### src/rtl/halloween_opcode_sequencer.sv
// Channel sequencer for the decoration controller. It walks NCH opcode channels and presents each
// non-zero opcode over a valid/ready handshake, with a dwell hold, an in-band restart and a wrap strobe.
module halloween_opcode_sequencer #(
  parameter int              NCH    = 4,
  parameter int              OPW    = 4,
  parameter int              DWELLW = 8,
  parameter logic [OPW-1:0]  RST_OP = 4'b0001,
  localparam int             IDXW   = (NCH > 1) ? $clog2(NCH) : 1
) (
  input  logic                clk,
  input  logic                rst,
  input  logic                on,
  input  logic [NCH*OPW-1:0]  chan_data,
  input  logic [DWELLW-1:0]   dwell,
  input  logic                op_ready,
  output logic                op_valid,
  output logic [OPW-1:0]      opcode,
  output logic [IDXW-1:0]     chan_idx,
  output logic                busy,
  output logic                wrap
);

  typedef enum logic [1:0] {
    ST_IDLE  = 2'd0,
    ST_LOAD  = 2'd1,
    ST_ISSUE = 2'd2,
    ST_DWELL = 2'd3
  } state_t;

  localparam logic [IDXW-1:0] LAST_IDX = IDXW'(NCH - 1);

  state_t              state_r, state_s;
  logic                op_valid_r, op_valid_s;
  logic [OPW-1:0]      opcode_r, opcode_s;
  logic [IDXW-1:0]     chan_idx_r, chan_idx_s;
  logic                busy_r, busy_s;
  logic                wrap_r, wrap_s;
  logic [DWELLW-1:0]   timer_r, timer_s;
  logic [OPW-1:0]      chan_op_s;

  function automatic logic [IDXW-1:0] next_idx(input logic [IDXW-1:0] idx);
    if (idx == LAST_IDX) begin
      next_idx = {IDXW{1'b0}};
    end else begin
      next_idx = idx + IDXW'(1);
    end
  endfunction

  // Select the opcode of the currently addressed channel
  always_comb begin
    chan_op_s = chan_data[int'(chan_idx_r) * OPW +: OPW];
  end

  // Next-state and next-output logic
  always_comb begin
    state_s    = state_r;
    op_valid_s = op_valid_r;
    opcode_s   = opcode_r;
    chan_idx_s = chan_idx_r;
    timer_s    = timer_r;
    wrap_s     = 1'b0;
    case (state_r)
      ST_IDLE: begin
        chan_idx_s = {IDXW{1'b0}};
        timer_s    = {DWELLW{1'b0}};
        if (on) begin
          state_s = ST_LOAD;
        end else begin
          state_s = ST_IDLE;
        end
      end
      ST_LOAD: begin
        if (!on) begin
          state_s    = ST_IDLE;
          chan_idx_s = {IDXW{1'b0}};
        end else if (chan_op_s == {OPW{1'b0}}) begin
          chan_idx_s = next_idx(chan_idx_r);
          wrap_s     = (chan_idx_r == LAST_IDX);
        end else begin
          opcode_s   = chan_op_s;
          op_valid_s = 1'b1;
          state_s    = ST_ISSUE;
        end
      end
      ST_ISSUE: begin
        // op_valid is never withdrawn here; a dropped 'on' only takes effect at acceptance
        if (op_valid_r && op_ready) begin
          op_valid_s = 1'b0;
          if (!on) begin
            state_s    = ST_IDLE;
            chan_idx_s = {IDXW{1'b0}};
          end else if (opcode_r == RST_OP) begin
            state_s    = ST_LOAD;
            chan_idx_s = {IDXW{1'b0}};
          end else if (dwell == {DWELLW{1'b0}}) begin
            state_s    = ST_LOAD;
            chan_idx_s = next_idx(chan_idx_r);
            wrap_s     = (chan_idx_r == LAST_IDX);
          end else begin
            state_s = ST_DWELL;
            timer_s = dwell;
          end
        end else begin
          op_valid_s = 1'b1;
        end
      end
      ST_DWELL: begin
        if (!on) begin
          state_s    = ST_IDLE;
          chan_idx_s = {IDXW{1'b0}};
          timer_s    = {DWELLW{1'b0}};
        end else if (timer_r == DWELLW'(1)) begin
          state_s    = ST_LOAD;
          timer_s    = {DWELLW{1'b0}};
          chan_idx_s = next_idx(chan_idx_r);
          wrap_s     = (chan_idx_r == LAST_IDX);
        end else begin
          timer_s = timer_r - DWELLW'(1);
        end
      end
      default: begin
        state_s    = ST_IDLE;
        op_valid_s = 1'b0;
        chan_idx_s = {IDXW{1'b0}};
        timer_s    = {DWELLW{1'b0}};
      end
    endcase
    busy_s = (state_s != ST_IDLE);
  end

  // State and registered outputs
  always_ff @(posedge clk or posedge rst) begin
    if (rst) begin
      state_r    <= ST_IDLE;
      op_valid_r <= 1'b0;
      opcode_r   <= {OPW{1'b0}};
      chan_idx_r <= {IDXW{1'b0}};
      busy_r     <= 1'b0;
      wrap_r     <= 1'b0;
      timer_r    <= {DWELLW{1'b0}};
    end else begin
      state_r    <= state_s;
      op_valid_r <= op_valid_s;
      opcode_r   <= opcode_s;
      chan_idx_r <= chan_idx_s;
      busy_r     <= busy_s;
      wrap_r     <= wrap_s;
      timer_r    <= timer_s;
    end
  end

  assign op_valid = op_valid_r;
  assign opcode   = opcode_r;
  assign chan_idx = chan_idx_r;
  assign busy     = busy_r;
  assign wrap     = wrap_r;

endmodule
### config.mk
export PLATFORM = asap7
export DESIGN_NAME = halloween_opcode_sequencer
export DESIGN_NICKNAME = d
export VERILOG_FILES = /design/src/rtl/halloween_opcode_sequencer.sv
export SDC_FILE = /design/constraint.sdc
export NUM_CORES = 1
export LEC_CHECK = 0
export ABC_CLOCK_PERIOD_IN_PS = 340
export BUFFER_PORTS_ARGS = -buffer_cell BUFx2_ASAP7_75t_R
export CAP_MARGIN = 20
export CORE_MARGIN = 0.5
export CORE_UTILIZATION = 35
export CORNER = BC
export CTS_BUF_LIST = BUFx16f_ASAP7_75t_R
export CTS_CLUSTER_DIAMETER = 10
export DETAILED_ROUTE_END_ITERATION = 10
export PLACE_DENSITY = 0.54
export SLEW_MARGIN = 20
export SYNTH_ARGS = -nofsm -noshare
export SYNTH_HDL_FRONTEND = slang
export SYNTH_SLANG_ARGS = --single-unit
### constraint.sdc
# times in ps, capacitances in fF
create_clock -name clk -period 340 [get_ports clk]
set_input_delay 102 -clock clk [delete_from_list [all_inputs] [get_ports clk]]
set_output_delay 102 -clock clk [all_outputs]
set_load 1 [all_outputs]
Word-level counts from Yosys, hierarchy flattened:

Index checks and enable logic that the tools add are counted.

* logic and storage cells: 77
* bits of input ports: 28
* output and inout bits: 9
* register bits after elaboration: 19

* $add $sub $neg: 2
* reductions and logical operators: 11
* bitwise operators: 1
* multiplexer cells: 40
* shift-type cells: 1
* equal/unequal tests: 15

Operators with widths (number)
* $mux 8: 6
* $mux 2: 17
* $pmux 8 s3: 1
* $pmux 2 s4: 2
* $shiftx 16x5->4: 1
* $mux 1: 12
* $ne 2x2->1 const B: 6
* $eq 8x1->1 const B: 1
* $logic_not 8->1: 1
* $sub 8x1->8 const B: 1
* $eq 2x2->1 const B: 3
* $ne 3x3->1 const B: 2
* $reduce_and 3->1: 2
* $reduce_and 5->1: 1
* $eq 4x1->1 const B: 1
* $logic_not 4->1: 1
* $ne 4x4->1 const B: 1
* $reduce_and 4->1: 1
* $reduce_bool 2->1: 2
* $pmux 1 s3: 1
* $reduce_bool 3->1: 1
* $add 2x1->2 const B: 1
* $eq 2x1->1 const B: 1
* $logic_not 2->1: 1
* 3 further kinds: 3

Logic depth before layout (Yosys ltp):

Gate-level depths: netlist (run 1).

* depth after elaboration: 7
* depth in mapped cells: 8
* gate-level depth less buffers: 7

Worst setup path after synthesis (run 1):

OpenSTA, ideal clock, no wires.

* kind: input port to flip-flop
* from: in dwell[7]
* to: reg timer_r[0]
* stages on the path: 8
* required time: 325.3 ps
* library setup time: 14.7 ps
* path slack: 76.5 ps
* buffers on the path: 2
* arrival: 248.9 ps
* path through: OR4x1 OR5x1 AND3x1 OA21x2 BUFx6f BUFx12f OAI21x1 OA21x2

* longest elaborated chain between the ends: 3

RTL lines
* from (decl): RTL line 14 `input logic [DWELLW-1:0] dwell,`
* $logic_not 8->1: RTL line 95 `end else if (dwell == {DWELLW{1'b0}}) begin`
* $ne 2x2->1 (no source line)
* $reduce_and 5->1 (no source line)
* to (signal assigned): RTL line 140 `timer_r <= {DWELLW{1'b0}};`
* to (signal assigned): RTL line 148 `timer_r <= timer_s;`
* to (decl): RTL line 38 `logic [DWELLW-1:0] timer_r, timer_s;`

No other way between the ends.
A chain may end at the register's enable or synchronous reset.

Worst setup path in the final report (run 1):

* from: reg chan_idx_r[1] (netlist: chan_idx[1])
* to: out chan_idx[1]

RTL lines
* from (decl): RTL line 35 `logic [IDXW-1:0] chan_idx_r, chan_idx_s;`
* from (signal assigned): RTL line 137 `chan_idx_r <= {IDXW{1'b0}};`
* from (signal assigned): RTL line 145 `chan_idx_r <= chan_idx_s;`
* to (decl): RTL line 18 `output logic [IDXW-1:0] chan_idx,`

No word-level cell between the ends.

==> metrics.txt, run 1 <==
status finished clean; Die X between 8 and 9 µm; Top FF cell, synth DFFASRHQNx1; ranking of synthesized cells by area DFFASRHQNx1 (36%), INVx1 (5.9%), AO21x1 (5.3%); core box area 54.7 µm²; Filler cells just under 300; crit-path max cell delay between 80 and 90 ps; Hold Path Stages 1; CTS tree done; Syn Inst Count ~150; VDD IR max 4140 µV; Setup TNS Final 0 ps; Routed WL approximately 400 µm; pwr dens around 23000 nW/µm²; # setup viols final 0; Synth Warn # 1; worst-case clock buffer depth 2; critical path depth 2; Final min period between 200 and 300 ps; CP endpoint kind output pin; Die H 8.55 µm; Initial DRT Pass Iterations 3; area growth from synthesis to layout 24.5%; CTS Root Cell BUFx16f; Worst Hold Class register to register; CP Max Fanout 19; Worst EP required ~240 ps; Starting Density 36.4%; Leak approximately 12 nW; H-tree depth 1; all-layer global routing usage ~7.3%; vias per cell 6.08; RSZ-0062 raised after global routing no; most instantiated library cell after synthesis INVx1; grt ovf 0; Slew Viols, Final 0; Post-Route Skew roughly 1.6 ps; sequential area share after synthesis between 30 and 40%; top-area cell type share of the netlist area 36.1%; Antenna Nets Post-Route 0; RePlAce Congestion between 0.5 and 0.6; Sink Count 19; post-synthesis register bit count 19; DRC 0; Top-Level Pins 37; row cnt 27; Die ar. 73.1 µm²; share of layout cells above drive strength 1 between 30% and 40%; WP buf/inv 2; Worst Tran Pin Value between 100 and 150 ps; crit-path leading delay family flip-flops; endpoints failing hold 0; Final Instance Area 24.8 µm²; Placed Area 23.8 µm²; crit path DAT approximately 150 ps; register area 7.20 µm²; Max Fclk 3.93 GHz; cell area after synthesis ~20 µm²; Final Net Count between 200 and 250; crit-path cells INVx1 -> BUFx2; slowest CP cell DFFASRHQNx1; startpoint types register; Max-Cap Viols 0; Yosys top cell by area DFFASRHQNx1; CTS clk-pin slew, worst paths between 8 and 9 ps; Synth cell types 31; first-pass GRT wire length 647 µm; Tcrit/Tclk final 74.8%; IO buf count 36; CP Class register to output pin; Synth top cells by count INVx1 (27), DFFASRHQNx1 (19), AO21x1 (12), NAND2x1 (12); area of the multi-input gates 10.3 µm²; Clk Latency, worst-skew pair approximately 28 ps; post-CTS setup buffer count 0; Util after Layout a little under half; number of global-route vias before repair around 1600; largest net degree at the start of global routing 20; initial DRC count 26; Synth Area per Inst ~0.13 µm²; vias post-DR 1576; PostCTS Resize Cnt 0; DP HPWL 317 µm; worst r2r path cells 7; asr flop ratio synth 100%; CTS buffer count 3; CTS Hold Buffers Added 0; slew margin rel. ~62%; Antenna Cells 0; routed length per instance about 1.5 µm
[cell usage in the layout (no fill, tap or decap), drive strengths merged]
cell type	count
AND2	8
AND3	5
AND4	1
AND5	1
AO21	14
AO22	4
AO32	7
AO33	1
AOI21	3
AOI22	1
BUF	39
DFFASRHQN	19
INV	30
NAND2	12
NOR2	7
NOR3	1
OA21	7
OA211	8
OA31	2
OAI21	7
OAI22	1
OR2	2
OR3	3
OR4	2
OR5	1
TIEHI	19
[kinds of logic (layout without fill, tap and decap cells)]
logic type	Yosys count	after routing	share of synthesized area, %
AO/OA/AOI/OAI	55	55	31.9
buffers and inverters	36	69	12.1
flip-flops	19	19	36.1
other	1	19	0.219
AND/OR/NAND/NOR	43	43	19.7
[worst register-to-register path, delay by kind of cell, from the launching register on]
kind / cells / stage delay [ps]
buf+inv: 1 / 9
compound gates: 3 / 90
simple gates: 3 / 50
flops: 1 / 86
[final timing paths]
check                            startpoint           to  slack [ps]
worst min register to register    opcode[1]    opcode[1]          43
worst min-delay path              opcode[1]    opcode[1]          43
max in group asynchronous               rst    opcode[1]         217
worst max register to register  chan_idx[1]         busy          92
worst max-delay path            chan_idx[1]  chan_idx[1]          86
min in group asynchronous               rst   state_r[1]         102
[layout make-up]
| cell class | count | area share (%) |
|---|---|---|
| multi-input cells | 98 | 41.5 |
| flip-flops and latches | 19 | 29.0 |
| repair buffers | 36 | 10.6 |
| well taps | 54 | 6.34 |
| inverters | 29 | 5.23 |
| clock buffers | 3 | 3.88 |
| tie cells | 19 | 3.35 |
| clock inverters | 1 | 0.176 |
[state kept, by name (all words and copies together), names as in the netlist]
signal    cells
busy          1
opcode        4
op_valid      1
wrap          1
state_r       2
chan_idx      2
timer_r       8
[per-layer routing]
| layer | up-vias | track usage [%] | part of all wire, % | wire [µm] |
|---|---|---|---|---|
| M1 | 616 | - | - | - |
| M2 | 853 | 16.8 | 40 | 160 |
| M3 | 80 | 14.5 | 49 | 197 |
| M4 | 27 | 1.72 | 6.0 | 24 |
| M5 | 0 | 2.41 | 4.0 | 16 |
| M6 | 0 | 0 | 0 | 0 |
| M7 | - | 0 | 0 | 0 |
[power breakdown]
part	internal, W	switching [W]	total [W]	leakage, nW
Clock	0.0000812	0.0000340	0.000115	0.995
Combinational	0.000137	0.000142	0.000279	9.17
Sequential	0.000129	0.0000504	0.000179	2.09
[per-stage QoR]
step / hold slack, ps / total power [W] / std cells / setup slack (ps)
CTS: 42.8 / 0.000574 / 259 / 85.4
global route: 44.8 / 0.000594 / 259 / 80.3
global placement: 42.7 / 0.000455 / 255 / 66.2
floorplan: 40.5 / 0.000441 / 172 / 76.5
detailed placement: 42.5 / 0.000458 / 255 / 63.6
finish: 42.7 / 0.000573 / 259 / 85.7
(Power assumes the default switching activity.)
==> run 2, diff against run 1 <==
- ABC_CLOCK_PERIOD_IN_PS: 340 -> 210
- PLACE_DENSITY: 0.54 -> 0.56
- clock period: 340 -> 210 ps (I/O delays scaled with it)
==> run 2 against run 1 <==
  * Sequential cell count stayed put
  * Highest routed layer unchanged
  * Critical path type is now primary input to register
  * Critical path depth is 5 higher
  * Via count is 5.1% higher
==> metrics.txt, run 2 (synthesis results as in run 1) <==
worst reg2reg startpoint timer_r[3]; Routed WL 410 µm (+2.8%); # setup viols final 0 (unchanged); Top-Level Pins 37 (unchanged); Max Fclk 4.98 GHz; Antenna Cells 0 (unchanged); pwr dens 37600 nW/µm² (+63%); most common cell after layout, fill and taps aside BUFx2; Die ar. 73.1 µm² (unchanged); crit path DAT 216 ps (+64 ps); endpoints failing hold 0 (unchanged); Sink Count 19 (unchanged); Leak 14.1 nW (+15%); Initial DRT Pass Iterations 2 (-1); CP endpoint kind register; grt ovf 0 (unchanged); CP Max Fanout 16 (-3); area growth from synthesis to layout 32.3%; Clk Latency, worst-skew pair 29 ps (about the same); CP Class primary input to register; VDD IR max 7950 µV (+92%); Hold Path Stages 1 (unchanged); RePlAce Congestion 0.549 (-2.7%); crit-path max cell delay 36 ps (-47 ps); Starting Density 36.4% (unchanged); CTS tree done; first-pass GRT wire length 675 µm (+4.3%); H-tree depth 1 (unchanged); worst r2r path cells 6 (-1); Reg2Reg Setup Slack 10 ps (-82 ps); vias per cell 6.00 (-1.3%); Antenna Nets Post-Route 0 (unchanged); register area 7.20 µm² (unchanged); CTS Hold Buffers Added 0 (unchanged); Slew Viols, Final 0 (unchanged); Tcrit/Tclk final 95.6%; post-CTS setup buffer count 0 (unchanged); commonest cells after routing, fill and taps aside BUFx2 (36), INVx1 (27), DFFASRHQNx1 (19), TIEHIx1 (19), BUFx3 (16); Post-Route Skew 2.09 ps (+0.536 ps); Worst Hold Class register to register; routed length per instance 1.49 µm (-3.6%); Final min period about 200 ps; total chip power 0.000993 W (+73%); slew margin rel. 62.8% (+1.0 points); largest net degree at the start of global routing 20 (unchanged); most flop-heavy register timer_r; Die H 8.55 µm (unchanged); all-layer global routing usage 7.54% (+0.26 points); Max-Cap Viols 0 (unchanged); RSZ-0062 raised after global routing no; startpoint types primary input; RR Endpoint chan_idx[1]; status finished clean; Die X 8.55 µm (unchanged); number of flip-flops under the largest register name 8 (unchanged); Setup TNS Final 0 ps (unchanged); IO buf count 36 (unchanged); Final Net Count 251 (+7.3%); Filler cells 321 (+9.2%); CTS Root Cell BUFx16f; slowest CP cell OA21x2; area of the multi-input gates 10.3 µm² (unchanged); DRC 0 (unchanged); worst-case clock buffer depth 2 (unchanged); row cnt 27 (unchanged); Worst Tran Pin Value 119 ps (-3.28 ps); CTS clk-pin slew, worst paths 8 ps (about the same); crit-path cells BUFx2 -> OR4x1 -> OR5x1 -> AND3x1 -> OA21x2 -> OAI21x1 -> OA21x2; Worst EP required 225 ps (-13 ps); CTS buffer count 3 (unchanged); CP most frequent cell OA21x2; number of global-route vias before repair 1634 (+5.1%); share of layout cells above drive strength 1 42.3% (+5.3 points); DP HPWL 322 µm (+1.6%); worst-case hold path end point opcode[1]; vias post-DR 1657 (+5.1%); initial DRC count 40 (+54%); core box area 54.7 µm² (unchanged); hold_sp opcode[1]; PostCTS Resize Cnt 0 (unchanged)
## run 2: how the worst max path moves through the flow
stage | startpoint | to | slack [ps] | depth (start not counted)
detailed placement | dwell[7] | timer_r[2] | -18 | 7
global placement | dwell[7] | timer_r[2] | -16 | 7
finish | dwell[7] | timer_r[0] | 9 | 7
CTS | chan_idx[0] | busy | 2 | 7
global route | chan_idx[0] | opcode[3] | 5 | 6
floorplan | dwell[7] | timer_r[0] | -6 | 8
## run 2: cell type report
cell class	instances	share of cell area, %
clock buffer	3	3.65
clock inverter	1	0.221
inverter	29	4.92
multi-input combinational	98	39.0
sequential	19	27.3
tap	54	5.97
tie	19	3.15
timing repair buffer	53	15.8
## run 2: worst max-delay path: cells and delay by family
family | cells | cell delay (ps)
simple gates | 3 | 72
compound gates | 3 | 64
buf+inv | 1 | 12
## run 2: per-stage QoR
| stage | hold WS (ps) | util (%) | area (µm²) | instances | worst slack, ps |
|---|---|---|---|---|---|
| final | 42.7 | 48.2 | 26.4 | 276 | 9.20 |
| after global routing | 44.7 | 48.2 | 26.4 | 276 | 5.20 |
| after CTS | 42.7 | 47.9 | 26.2 | 274 | 1.90 |
| after detailed placement | 42.4 | 46.0 | 25.2 | 270 | -18.1 |
| after global placement | 42.3 | 46.0 | 25.2 | 270 | -15.7 |
| after floorplan | 40.5 | - | 20.7 | 172 | -6.41 |
## run 2: routing by layer
| metal | vias to the layer above | routed length, µm | global-route usage, % |
|---|---|---|---|
| M4 | 23 | 32 | 1.72 |
| M6 | 0 | 0 | 0 |
| M2 | 889 | 157 | 17.4 |
| M7 | - | 0 | 0 |
| M5 | 0 | 17 | 2.97 |
| M3 | 95 | 203 | 14.8 |
| M1 | 650 | - | - |
## run 2: report_power, final
part           internal, W  total [W]  leakage, nW  switching, W
Sequential        0.000208   0.000260         2.09     0.0000524
Clock             0.000132   0.000189         1.01     0.0000572
Combinational     0.000272   0.000544         11.0      0.000272
Total             0.000612   0.000993         14.1      0.000381
